File: src/rtl/spi_master_link.sv
// SPI mode-0 initiator for 40-bit frames: 8-bit address then 32 data bits, MSB first.
// Generates chip-select, serial clock and MOSI, and captures the 32 data-phase MISO bits.
module spi_master_link #(
  parameter int CLK_DIV = 4
) (
  input  logic        clk,
  input  logic        reset,
  input  logic        start,
  input  logic [7:0]  addr,
  input  logic [31:0] wdata,
  output logic [31:0] rdata,
  output logic        done,
  output logic        busy,
  output logic        spi_clk,
  output logic        spi_cs,
  output logic        spi_mosi,
  input  logic        spi_miso
);

  localparam int DW = (CLK_DIV < 2) ? 1 : $clog2(CLK_DIV);
  localparam logic [DW-1:0] DIV_LAST = DW'(CLK_DIV - 1);

  generate
    if (CLK_DIV < 2) begin : g_bad_div
      $error("spi_master_link: CLK_DIV must be at least 2");
    end
  endgenerate

  typedef enum logic [2:0] {IDLE, LEAD, SHIFT_HI, SHIFT_LO, TRAIL, GAP} state_t;

  state_t        state_q, state_d;
  logic [DW-1:0] div_q, div_d;
  logic [5:0]    bit_q, bit_d;
  logic [39:0]   tx_q, tx_d;
  logic [39:0]   rx_q, rx_d;
  logic [31:0]   rdata_q, rdata_d;
  logic          done_q, done_d;
  logic          busy_q, busy_d;
  logic          sclk_q, sclk_d;
  logic          cs_q, cs_d;
  logic          mosi_q, mosi_d;
  logic          wrap;

  assign wrap = (div_q == DIV_LAST);

  always_ff @(posedge clk or posedge reset) begin
    if (reset) begin
      state_q <= IDLE;
      div_q   <= '0;
      bit_q   <= '0;
      tx_q    <= '0;
      rx_q    <= '0;
      rdata_q <= '0;
      done_q  <= 1'b0;
      busy_q  <= 1'b0;
      sclk_q  <= 1'b0;
      cs_q    <= 1'b1;
      mosi_q  <= 1'b0;
    end else begin
      state_q <= state_d;
      div_q   <= div_d;
      bit_q   <= bit_d;
      tx_q    <= tx_d;
      rx_q    <= rx_d;
      rdata_q <= rdata_d;
      done_q  <= done_d;
      busy_q  <= busy_d;
      sclk_q  <= sclk_d;
      cs_q    <= cs_d;
      mosi_q  <= mosi_d;
    end
  end

  always_comb begin
    state_d = state_q;
    div_d   = (state_q == IDLE || wrap) ? '0 : div_q + 1'b1;
    bit_d   = bit_q;
    tx_d    = tx_q;
    rx_d    = rx_q;
    rdata_d = rdata_q;
    done_d  = 1'b0;
    busy_d  = busy_q;
    sclk_d  = sclk_q;
    cs_d    = cs_q;
    mosi_d  = mosi_q;
    case (state_q)
      IDLE: begin
        if (start) begin
          state_d = LEAD;
          tx_d    = {addr, wdata};
          mosi_d  = addr[7];
          cs_d    = 1'b0;
          busy_d  = 1'b1;
          bit_d   = '0;
        end
      end
      LEAD: begin
        if (wrap) begin
          state_d = SHIFT_HI;
          sclk_d  = 1'b1;
        end
      end
      SHIFT_HI: begin
        // Sample once, on the first high cycle, half a period after the slave's update.
        if (div_q == '0) rx_d = {rx_q[38:0], spi_miso};
        if (wrap) begin
          state_d = SHIFT_LO;
          sclk_d  = 1'b0;
          if (bit_q != 6'd39) begin
            tx_d   = {tx_q[38:0], 1'b0};
            mosi_d = tx_q[38];
          end
        end
      end
      SHIFT_LO: begin
        if (wrap) begin
          if (bit_q == 6'd39) begin
            state_d = TRAIL;
          end else begin
            bit_d   = bit_q + 6'd1;
            state_d = SHIFT_HI;
            sclk_d  = 1'b1;
          end
        end
      end
      TRAIL: begin
        if (wrap) begin
          state_d = GAP;
          cs_d    = 1'b1;
          mosi_d  = 1'b0;
          done_d  = 1'b1;
          rdata_d = rx_q[31:0];
        end
      end
      GAP: begin
        if (wrap) begin
          state_d = IDLE;
          busy_d  = 1'b0;
        end
      end
      default: state_d = IDLE;
    endcase
  end

  assign rdata    = rdata_q;
  assign done     = done_q;
  assign busy     = busy_q;
  assign spi_clk  = sclk_q;
  assign spi_cs   = cs_q;
  assign spi_mosi = mosi_q;

endmodule

File: config.mk
export PLATFORM = ihp-sg13g2
export DESIGN_NAME = spi_master_link
export DESIGN_NICKNAME = d
export VERILOG_FILES = /design/src/rtl/spi_master_link.sv
export SDC_FILE = /design/constraint.sdc
export NUM_CORES = 1
export LEC_CHECK = 0
export BUFFER_PORTS_ARGS = -buffer_cell sg13g2_buf_2
export CORE_UTILIZATION = 55
export DETAILED_ROUTE_END_ITERATION = 12
export PLACE_DENSITY_LB_ADDON = 0.3
export SYNTH_ARGS = -nofsm -noshare
export SYNTH_HDL_FRONTEND = slang
export SYNTH_SLANG_ARGS = --single-unit
File: constraint.sdc
create_clock -name clk -period 3.2 [get_ports clk]
set_input_delay 0.48 -clock clk [delete_from_list [all_inputs] [get_ports clk]]
set_output_delay 0.48 -clock clk [all_outputs]
set_load 0.05 [all_outputs]
==> metrics.csv, run 1 <==
stage,metric,value,unit
worst_setup_path,slowest CP cell,o21ai_1,
final_layout,fin util,66.1,%
pwr,Static Leak,439,nW
route,Post-route DRC,0,
synthesis,most instantiated cells after synthesis,"125 x mux2_1, 119 x dfrbpq_1, 18 x mux2_2, 14 x nor2_1, 12 x o21ai_1",
worst_setup_path,Most common cell on crit path,buf_1,
clock_network,Setup Buffers After CTS,0,
clock_network,CTS tree,done,
synthesis,"Seq/Total Area, Yosys",61.1,%
clock_network,total CTS buffers,49,
route,Pre-antenna DRT Iters,4,
grt,first-pass GRT wire length,23100,um
synthesis,Synth area leader,dfrbpq_1,
timing,Setup TNS,0,ps
synthesis,warnings from Yosys,1,
worst_hold_path,HP Class,in2reg,
worst_setup_path,critical path class,reg2reg,
final_layout,diode count,0,
route,DR vias/cell,5.99,
route,total vias in the final route,3127,
pwr,PD cells,410,nW/um^2
timing,clk_skew,8.64,ps
timing,final critical-path share of the clock period,60.6,%
grt,grt total ovfl,0,
timing,max-slew violations,0,
timing,slew margin rel.,80.2,%
grt,vias in the first global route,3561,
grt,largest net degree at the start of global routing,17,
worst_setup_path,Worst EP arrival,2240,ps
timing,RSZ-0062 raised after global routing,false,
die,Top Ports,81,
clock_network,root buf cell,buf_4,
route,Post-Route WL,14200,um
job,max-cap viol count,0,
synthesis,number of library cell types mapped by synthesis,28,
worst_setup_path,crit path launch type,register,
synthesis,area share of the largest cell type after synthesis,61.1,%
synthesis,Most used DFF post-synth,dfrbpq_1,
route,Avg WL per Cell,27.3,um
die,die width,167,um
grt,GRT Overall Usage,7.22,%
outcome,status,"finished, violations left",
synthesis,Post-Syn Nets,411,
route,Iteration-0 DRC Markers,130,
worst_setup_path,WP data required,3500,ps
timing,final worst path period need,1940,ps
pwr,Power Total,4.56,mW
timing,Final Hold Vio Count,0,
outcome,failing checks,fanout limit,
route,Final ANT Viol Nets,0,
timing,Tightest Pin Transition,496,ps
timing,fmax,515,MHz
worst_setup_path,CP cell instances,"nand3_1, nor4_2, nor3_1, o21ai_1, buf_1, buf_1, mux2_1",
placement,DPL Wire Length,10400,um
clock_network,Worst-Skew Late Latency,420,ps
worst_setup_path,CP Max Fanout,8,
clock_network,CTS Sinks,119,
die,TAP cells,0,
placement,GPL Wtd Cong,0.507,
placement,Port Buffer Count,80,
clock_network,htree depth,5,
die,Starting Density,56.7,%
synthesis,Area contributors post-synth,"dfrbpq_1 61%, mux2_1 24%, mux2_2 3.8%, o21ai_1 1.1%, nor2_1 1.1%",
clock_network,clk slew on worst S/H paths,40,ps
synthesis,Syn Area/Cell,26.0,sq um
final_layout,Syn-to-layout area delta,16.6,%
worst_setup_path,Worst Setup End Kind,register,
clock_network,CTS Buffer Depth,3,
final_layout,nets@finish,559,
clock_network,PostCTS Resize Cnt,0,
die,CORE AREA,16800,sq um
pwr,maximum vdd drop,0.00825,V
synthesis,Netlist Area Pre-Place,9550,sq um
worst_setup_path,Crit path largest cell delay,390,ps
timing,max-fanout violation count,1,
die,die area,27800,sq um
synthesis,Mapped Cells,367,
synthesis,Yosys reg bits,119,
grt,initial antenna violation count,0,
timing,Final setup violation count,0,
synthesis,cell with the most instances after synthesis,mux2_1,
final_layout,share of cells above drive strength 1,29.1,%
die,Die Y,167,um
die,FP Rows,34,
clock_network,CTS Hold Bufs,0,
## report_power, final
group          switching [mW]  internal [mW]
Clock                   0.434          0.749
Sequential              0.133           2.47
Combinational           0.320          0.454
Total                   0.886           3.67
## metrics by stage
| step | hold slack [ps] | area [sq um] | instances | setup slack (ps) |
|---|---|---|---|---|
| finish | 246 | 11100 | 522 | 1260 |
| CTS | 223 | 11100 | 522 | 1250 |
| floorplan | 291 | 9550 | 367 | 473 |
| global route | 204 | 11100 | 522 | 1080 |
| detailed placement | 260 | 10200 | 464 | 1290 |
| global placement | 247 | 10200 | 464 | 1380 |
## per-layer routing
| layer | vias up | GRT usage, % | routed length [um] |
|---|---|---|---|
| Metal1 | 1703 | - | - |
| Metal2 | 1398 | 17.9 | 7900 |
| Metal3 | 26 | 11.7 | 6230 |
| Metal4 | 0 | 0 | 99 |
| Metal5 | - | 0 | 0 |
## placed cells by master, fill, tap and decap left out
master	instances
nor3_1	2
nand3_1	4
buf_4	33
a21oi_1	11
a21oi_2	1
nand2_1	8
buf_1	40
nand3b_1	2
xnor2_1	1
buf_2	80
buf_8	16
dfrbpq_1	119
inv_1	18
and2_1	4
nand2b_2	1
o21ai_1	12
mux2_2	18
or4_2	1
or3_1	1
a21o_1	1
nor4_2	2
and3_1	1
a22oi_1	3
or2_1	1
nand4_1	3
nor2_1	14
mux2_1	125
## kinds of logic (layout without fill, tap and decap cells)
kind of cell / after synthesis / in the layout / share of synthesized area, %
buffers and inverters: 32 / 187 / 4.09
DFF: 119 / 119 / 61.1
muxes: 143 / 143 / 27.5
AOI/OAI and AO/OA: 28 / 28 / 2.81
xor gates and xnor gates: 1 / 1 / 0.152
and+or+nand+nor: 44 / 44 / 4.37
## flip-flops by register name, summed over array words and instances (netlist names)
name,cells
div_q,2
bit_q,6
state_q,3
spi_clk,1
tx_q,39
spi_cs,1
spi_mosi,1
rx_q,32
done,1
busy,1
rdata,32
## path summary, 6_finish.rpt
check                                  startpoint                endpoint  slack [ps]  depth (start not counted)
max                          bit_q[0]$_DFFE_PP0P_    tx_q[24]$_DFFE_PP0P_        1260                          7
min                                      spi_miso     rx_q[0]$_DFFE_PP0P_         250                          2
max reg2reg                  bit_q[0]$_DFFE_PP0P_    tx_q[24]$_DFFE_PP0P_        1260                          7
min reg2reg                state_q[2]$_DFFE_PP0P_  state_q[1]$_DFFE_PP0P_         270                          1
max in group asynchronous                   reset   rdata[17]$_DFFE_PP0P_        1900                          6
min in group asynchronous                   reset    tx_q[12]$_DFFE_PP0P_         360                          2
## worst max-delay path: cells and delay by family (launching register included)
family                 cells  cell delay [ps]
buffers and inverters      2              540
flip-flops                 1              230
AO/OA/AOI/OAI              1              390
AND/OR/NAND/NOR            3              450
multiplexers               1              210
## cell type report
| type | instances | area (sq um) |
|---|---|---|
| flip-flops and latches | 119 | 5830 |
| fillers | 766 | 5710 |
| repair buffers | 120 | 1020 |
| clock inverters | 9 | 49.0 |
| clock buffers | 49 | 856 |
| inverters | 9 | 49.0 |
| multi-input cells | 216 | 3330 |
No activity file was read; power rests on OpenSTA's default activity.
==> run 2: changes to the inputs <==
- ABC_AREA: default -> 1
- clock period: 3.2 -> 1.9 ns (I/O delays scaled with it)
==> run 2 against run 1 <==
Maximum frequency grew 32%. The flow still finishes with violations (fanout limit). Utilization is 0.74 points higher. Non-clock buffer count is 43 higher. Register-to-register slack got worse by 830 ps. Cell area grew 6.8%. First-iteration DRC count is 45% higher. Sequential share of layout area shrank 3.3 points. Power grew 68%. Worst setup slack got worse by 830 ps.
==> metrics.csv, run 2 <==
stage,metric,value,unit,change
synthesis,Mapped Cells,652,,was 367
synthesis,most instantiated cells after synthesis,"201 x nand2_1, 119 x dfrbpq_1, 110 x o21ai_1, 82 x inv_1, 52 x nand3_1",,"was 125 x mux2_1, 119 x dfrbpq_1, 18 x mux2_2, 14 x nor2_1, 12 x o21ai_1"
worst_hold_path,HP Class,in2reg,,unchanged
route,DR vias/cell,5.58,,was 5.99
final_layout,diode count,0,,unchanged
synthesis,largest family of logic cells by synthesized area,simple AND/OR/NAND/NOR gates,,was multiplexers
timing,final critical-path share of the clock period,77.4,%,was 60.6%
worst_hold_path,HP Start,wdata[0],,was spi_miso
synthesis,Yosys reg bits,119,,unchanged
route,Pre-antenna DRT Iters,4,,unchanged
synthesis,post-synthesis xor/xnor area fraction,0.145,%,was 0.152%
synthesis,simple-gate portion of the synthesized area,22.8,%,was 4.37%
pwr,maximum vdd drop,0.0272,V,was 0.00825 V
pwr,sw power,1.80,mW,was 0.886 mW
route,Metal3 WL,7640,um,was 6230 um
die,TAP cells,0,,unchanged
grt,GRT Overall Usage,8.38,%,was 7.22%
die,Die Y,170,um,was 167 um
placement,DPL Wire Length,13000,um,"was 10,400 um"
final_layout,Syn-to-layout area delta,18.5,%,was 16.6%
pwr,combinational power share,18.3,%,was 17.0%
synthesis,Synth area leader,dfrbpq_1,,unchanged
grt,first-pass GRT wire length,28700,um,"was 23,100 um"
pwr,PD cells,644,nW/um^2,was 410 nW/um^2
route,Post-route DRC,0,,unchanged
worst_setup_path,Worst EP arrival,1770,ps,was 2240 ps
worst_setup_path,CP Max Fanout,8,,unchanged
clock_network,CTS Hold Bufs,0,,unchanged
synthesis,warnings from Yosys,1,,unchanged
synthesis,Area contributors post-synth,"dfrbpq_1 58%, nand2_1 15%, o21ai_1 9.9%, nand3_1 4.7%, inv_1 4.5%",,"was dfrbpq_1 61%, mux2_1 24%, mux2_2 3.8%, o21ai_1 1.1%, nor2_1 1.1%"
worst_setup_path,crit path launch type,register,,unchanged
clock_network,total CTS buffers,49,,unchanged
grt,grt total ovfl,0,,unchanged
outcome,failing checks,fanout limit,,unchanged
clock_network,Worst-Skew Late Latency,420,ps,about the same
route,Avg WL per Cell,20.7,um,was 27.3 um
pwr,internal power,5.85,mW,was 3.67 mW
timing,slew margin rel.,88.0,%,was 80.2%
synthesis,"Seq/Total Area, Yosys",58.1,%,was 61.1%
route,Metal4 Wirelength,327,um,was 99 um
route,Final ANT Viol Nets,0,,unchanged
placement,Port Buffer Count,80,,unchanged
synthesis,number of library cell types mapped by synthesis,18,,was 28
synthesis,area share of the largest cell type after synthesis,58.1,%,was 61.1%
final_layout,share of cells above drive strength 1,17.4,%,was 29.1%
clock_network,CTS Buffer Depth,3,,unchanged
clock_network,clk slew on worst S/H paths,40,ps,about the same
worst_setup_path,Worst Setup End Kind,register,,unchanged
placement,GPL Wtd Cong,0.486,,was 0.507
die,CORE AREA,17800,sq um,"was 16,800 sq um"
clock_network,Setup Buffers After CTS,0,,unchanged
die,Starting Density,56.4,%,was 56.7%
worst_setup_path,Crit path largest cell delay,250,ps,was 390 ps
final_layout,fin util,66.8,%,was 66.1%
final_layout,Top reg by flops,tx_q,,unchanged
pwr,part of the power in the clock network,25.9,%,about the same
synthesis,Syn Area/Cell,15.4,sq um,was 26.0 sq um
timing,Tightest Pin Transition,301,ps,was 496 ps
timing,max-fanout violation count,1,,unchanged
worst_setup_path,r2r setup slk,430,ps,was 1260 ps
synthesis,Netlist Area Pre-Place,10000,sq um,was 9550 sq um
clock_network,CTS Sinks,119,,unchanged
timing,Hold Slack,44.5,ps,was 246 ps
final_layout,fillers,930,,was 766
clock_network,root buf cell,buf_4,,unchanged
final_layout,number of flip-flops in the largest register,39,,unchanged
pwr,Sequential Power Share,55.9,%,was 57.1%
pwr,Switching Share,23.6,%,was 19.4%
grt,vias in the first global route,4757,,"was 3,561"
synthesis,cell with the most instances after synthesis,nand2_1,,was mux2_1
grt,initial antenna violation count,0,,unchanged
timing,clk_skew,7.15,ps,was 8.64 ps
job,max-cap viol count,0,,unchanged
worst_setup_path,RR Endpoint,tx_q[14]$_DFFE_PP0P_,,was tx_q[24]$_DFFE_PP0P_
die,Top Ports,81,,unchanged
worst_setup_path,WP data required,2200,ps,was 3500 ps
final_layout,register area,5830,sq um,unchanged
worst_setup_path,Most common cell on crit path,buf_1,,unchanged
clock_network,htree depth,5,,unchanged
synthesis,Most used DFF post-synth,dfrbpq_1,,unchanged
timing,Final Hold Vio Count,0,,unchanged
grt,largest net degree at the start of global routing,17,,unchanged
clock_network,CTS tree,done,,unchanged
timing,final worst path period need,1470,ps,was 1940 ps
pwr,Power Total,7.66,mW,was 4.56 mW
final_layout,area of the multi-input gates,3370,sq um,was 3330 sq um
timing,Final setup violation count,0,,unchanged
route,Iteration-0 DRC Markers,188,,was 130
timing,RSZ-0062 raised after global routing,false,,unchanged
route,WL Metal2,9300,um,was 7900 um
worst_setup_path,reg2reg path depth,9,,was 7
synthesis,post-synthesis compound-gate area fraction,10.4,%,was 2.81%
timing,Setup TNS,0,ps,unchanged
worst_setup_path,Worst R2R Start,state_q[0]$_DFFE_PP0P_,,was bit_q[0]$_DFFE_PP0P_
timing,fmax,680,MHz,was 515 MHz
route,Post-Route WL,17300,um,"was 14,200 um"
synthesis,Post-Syn Nets,696,,was 411
pwr,Static Leak,428,nW,was 439 nW
clock_network,PostCTS Resize Cnt,0,,unchanged
worst_setup_path,slowest CP cell,dfrbpq_1,,was o21ai_1
die,die area,28900,sq um,"was 27,800 sq um"
final_layout,nets@finish,870,,was 559
worst_hold_path,Hold Crit Depth,3,,was 2
worst_setup_path,CP cell instances,"nor2_2, nand2_1, nor2_1, nor2_1, buf_1, buf_1, buf_1, nand3_1, nand2_1",,"was nand3_1, nor4_2, nor3_1, o21ai_1, buf_1, buf_1, mux2_1"
outcome,status,"finished, violations left",,unchanged
worst_hold_path,worst hold endpoint,tx_q[0]$_DFFE_PP0P_,,was rx_q[0]$_DFFE_PP0P_
synthesis,multiplexer share of the synthesized area,0.181,%,was 27.5%
timing,max-slew violations,0,,unchanged
final_layout,"leading cell types in the layout, fill and taps excluded","201 x nand2_1, 119 x dfrbpq_1, 110 x o21ai_1",,"was 125 x mux2_1, 119 x dfrbpq_1, 80 x buf_2"
die,die width,170,um,was 167 um
die,FP Rows,35,,was 34
route,total vias in the final route,4645,,"was 3,127"
final_layout,"commonest non-fill, non-tap cell in the layout",nand2_1,,was mux2_1
worst_setup_path,critical path class,reg2reg,,unchanged
run 2: power groups by stage:
stage	clock network, mW	logic [mW]	registers (mW)
6_report	1.98	1.40	4.28
5_1_grt	2.14	1.60	4.31
4_1_cts	2.01	1.41	4.28
3_5_place_dp	0	1.40	4.31
3_3_place_gp	0	1.34	4.30
2_1_floorplan	0	1.09	4.30
run 2: metal layers:
metal	GRT usage [%]	vias to the layer above	share of wire [%]
Metal1	-	2506	-
Metal2	21.3	2060	54
Metal3	13.1	79	44
Metal4	0	0	1.9
Metal5	0	-	0
run 2: worst max-delay path: cells and delay by family (launching register included):
kind          cells  cell delay, ps
flops             1             250
simple gates      6             570
buf+inv           3             530
run 2: per-stage QoR:
step	worst slack, ps	instance area (sq um)	instances
6_report	430	11900	833
5_1_grt	273	11900	833
4_1_cts	446	11900	833
3_5_place_dp	465	11000	775
3_3_place_gp	517	11000	775
2_1_floorplan	364	10000	652
run 2: cell type report:
class / instances / share of cell area [%]
clock inverter: 9 / 0.412
sequential: 119 / 49.1
inverter: 82 / 3.77
multi-input combinational: 411 / 28.3
timing repair buffer: 163 / 11.2
clock buffer: 49 / 7.21
run 2: how the worst max path moves through the flow:
stage	startpoint	endpoint	slack, ps	depth (start not counted)
2_1_floorplan	reset	bit_q[0]$_DFFE_PP0P_	360	1
3_3_place_gp	state_q[0]$_DFFE_PP0P_	tx_q[12]$_DFFE_PP0P_	520	8
3_5_place_dp	start	tx_q[9]$_DFFE_PP0P_	460	10
4_1_cts	state_q[0]$_DFFE_PP0P_	tx_q[14]$_DFFE_PP0P_	450	9
5_1_grt	state_q[0]$_DFFE_PP0P_	tx_q[9]$_DFFE_PP0P_	270	9
6_report	state_q[0]$_DFFE_PP0P_	tx_q[14]$_DFFE_PP0P_	430	9
run 2: logic make-up after synthesis:
group	Yosys count
AO/OA/AOI/OAI	115
XOR/XNOR	1
AND/OR/NAND/NOR	294
flip-flops	119
multiplexers	1
buffers and inverters	122
==> run 3: changes to the inputs <==
- CORE_UTILIZATION: 55 -> 52
- clock period: 1.9 -> 1.3 ns (I/O delays scaled with it)
==> run 3 against run 2 <==
Highest routed layer unchanged. Global-route usage down 0.086 points. The run still ends with fanout limit unresolved. Via count up 1.4%. Maximum frequency rose by 20%. Worst hold slack got worse by 19 ps. Critical endpoint is now tx_q[30]$_DFFE_PP0P_. Largest power group unchanged. Wire length up 5.1%. Cell area is 2.1% higher.
==> metrics.csv, run 3 (synthesized netlist as in run 2, its figures left out) <==
stage,metric,value,unit,change
outcome,status,"finished, violations left",,unchanged
outcome,failing checks,fanout limit,,unchanged
final_layout,nets@finish,881,,was 870
final_layout,share of cells above drive strength 1,20.5,%,was 17.4%
die,die width,174,um,was 170 um
worst_hold_path,HP Class,in2async,,was in2reg
grt,GRT Max-Usage Layer,Metal2,,unchanged
placement,Setup WS pre-CTS,-18.6,ps,was 465 ps
worst_setup_path,Worst EP arrival,1520,ps,was 1770 ps
clock_network,CTS Buffer Depth,3,,unchanged
clock_network,CTS Sinks,119,,unchanged
worst_setup_path,WP data required,1600,ps,was 2200 ps
die,Starting Density,53.3,%,was 56.4%
clock_network,CTS tree,done,,unchanged
placement,DPL Wire Length,13400,um,"was 13,000 um"
timing,Final Hold Vio Count,0,,unchanged
grt,GRT Overall Usage,8.29,%,was 8.38%
final_layout,Syn-to-layout area delta,20.9,%,was 18.5%
timing,fmax,817,MHz,was 680 MHz
worst_setup_path,Worst Setup End Kind,register,,unchanged
placement,GPL Wtd Cong,0.501,,was 0.486
die,FP Rows,36,,was 35
final_layout,fillers,934,,was 930
clock_network,total CTS buffers,49,,unchanged
worst_setup_path,reg2reg path depth,8,,was 9
route,Iteration-0 DRC Markers,226,,was 188
timing,final critical-path share of the clock period,94.1,%,was 77.4%
final_layout,"commonest non-fill, non-tap cell in the layout",nand2_1,,unchanged
route,Post-route DRC,0,,unchanged
worst_setup_path,Critical Path End,tx_q[30]$_DFFE_PP0P_,,was tx_q[14]$_DFFE_PP0P_
pwr,maximum vdd drop,0.0242,V,was 0.0272 V
route,Post-Route WL,18100,um,"was 17,300 um"
worst_setup_path,Crit path largest cell delay,240,ps,was 250 ps
die,TAP cells,0,,unchanged
clock_network,root buf cell,buf_4,,unchanged
worst_setup_path,critical path class,reg2reg,,unchanged
clock_network,htree depth,5,,unchanged
worst_setup_path,r2r setup slk,80,ps,was 430 ps
worst_setup_path,Crit. Startpoint,state_q[2]$_DFFE_PP0P_,,was state_q[0]$_DFFE_PP0P_
timing,worst setup margin,76.2,ps,was 430 ps
job,max-cap viol count,0,,unchanged
timing,Tightest Pin Transition,249,ps,was 301 ps
die,Top Ports,81,,unchanged
worst_setup_path,crit path launch type,register,,unchanged
grt,initial antenna violation count,0,,unchanged
route,Pre-antenna DRT Iters,4,,unchanged
pwr,PD cells,944,nW/um^2,was 644 nW/um^2
worst_setup_path,RR Endpoint,tx_q[30]$_DFFE_PP0P_,,was tx_q[14]$_DFFE_PP0P_
route,total vias in the final route,4711,,"was 4,645"
timing,Final setup violation count,0,,unchanged
route,Avg WL per Cell,21.5,um,was 20.7 um
worst_setup_path,CP cell instances,"nor2_2, nand3_1, nand2_1, nor2_1, buf_2, buf_1, nand3_1, nand2_1",,"was nor2_2, nand2_1, nor2_1, nor2_1, buf_1, buf_1, buf_1, nand3_1, nand2_1"
grt,first-pass GRT wire length,29900,um,"was 28,700 um"
route,DR vias/cell,5.58,,about the same
grt,vias in the first global route,4929,,"was 4,757"
timing,max-fanout violation count,1,,unchanged
timing,slew margin rel.,90.1,%,was 88.0%
grt,Metal2 Usage GRT,20.5,%,was 21.3%
timing,clk_skew,9.99,ps,was 7.15 ps
grt,Metal3 GRT Util,13.4,%,was 13.1%
placement,Port Buffer Count,80,,unchanged
die,CORE AREA,18800,sq um,"was 17,800 sq um"
worst_setup_path,Worst R2R Start,state_q[2]$_DFFE_PP0P_,,was state_q[0]$_DFFE_PP0P_
route,Final ANT Viol Nets,0,,unchanged
final_layout,number of flip-flops in the largest register,39,,unchanged
clock_network,clk slew on worst S/H paths,40,ps,about the same
timing,Setup TNS,0,ps,unchanged
grt,largest net degree at the start of global routing,17,,unchanged
pwr,Static Leak,494,nW,was 428 nW
final_layout,"leading cell types in the layout, fill and taps excluded","199 x nand2_1, 117 x dfrbpq_1, 110 x o21ai_1",,"was 201 x nand2_1, 119 x dfrbpq_1, 110 x o21ai_1"
worst_setup_path,slowest CP cell,dfrbpq_1,,unchanged
final_layout,Top reg by flops,tx_q,,unchanged
timing,max-slew violations,0,,unchanged
grt,Global Route Metal4 Usage,0.0893,%,was 0%
die,die area,30200,sq um,"was 28,900 sq um"
worst_setup_path,CP Max Fanout,8,,unchanged
final_layout,diode count,0,,unchanged
timing,final worst path period need,1220,ps,was 1470 ps
grt,grt total ovfl,0,,unchanged
clock_network,Worst-Skew Late Latency,420,ps,about the same
die,Die Y,174,um,was 170 um
[run 3: worst min path at each step]
stage                                   from                    end  cells past startpoint
final                                  reset  rdata[14]$_DFFE_PP0P_                      2
after global placement    div_q[0]$_DFF_PP0_     div_q[0]$_DFF_PP0_                      1
after detailed placement  div_q[0]$_DFF_PP0_     div_q[0]$_DFF_PP0_                      1
after floorplan           div_q[0]$_DFF_PP0_     div_q[0]$_DFF_PP0_                      1
after CTS                              reset  rdata[14]$_DFFE_PP0P_                      2
after global routing                   reset  rdata[14]$_DFFE_PP0P_                      2
[run 3: what timing repair did]
item                                   in CTS  in global routing
gates resized for setup                     1                  9
hold buffers                                2                  0
cloned                                      0                  0
endpoints found under the hold margin       2                  0
setup buffers                               0                  2
setup endpoints to repair                   8                 36
pin swaps                                   0                  2
[run 3: stage by stage]
stage	hold slack (ps)	instances	area [sq um]	power, mW	util [%]
floorplan	244	652	10000	7.88	-
detailed placement	260	782	11100	8.46	59.2
CTS	14.0	842	12100	11.4	64.2
global placement	255	781	11100	8.37	59.2
finish	25.8	844	12100	11.5	64.5
global route	0.337	844	12100	12.0	64.5
[run 3: where the power goes]
group / total, mW / switching (mW) / internal, mW
clock network: 2.97 / 1.13 / 1.84
registers: 6.27 / 0.268 / 6.00
logic: 2.21 / 1.38 / 0.835
[run 3: final cells by class]
class / instances / area (sq um) / share of cell area (%)
Timing Repair Buffer: 174 / 1550 / 12.8
Sequential cell: 119 / 5830 / 48.1
Multi-Input combinational cell: 411 / 3380 / 27.9
Clock inverter: 9 / 49.0 / 0.404
Inverter: 82 / 452 / 3.72
Clock buffer: 49 / 856 / 7.06
[run 3: worst max-delay path: cells and delay by family, from the launching register on]
family        cells  cell delay [ps]
flops             1              240
simple gates      6              540
buf+inv           2              320
[run 3: routing by layer]
| layer | part of all wire, % | routed length (um) |
|---|---|---|
| Metal3 | 45 | 8210 |
| Metal5 | 0 | 0 |
| Metal4 | 0.96 | 174 |
| Metal2 | 54 | 9760 |
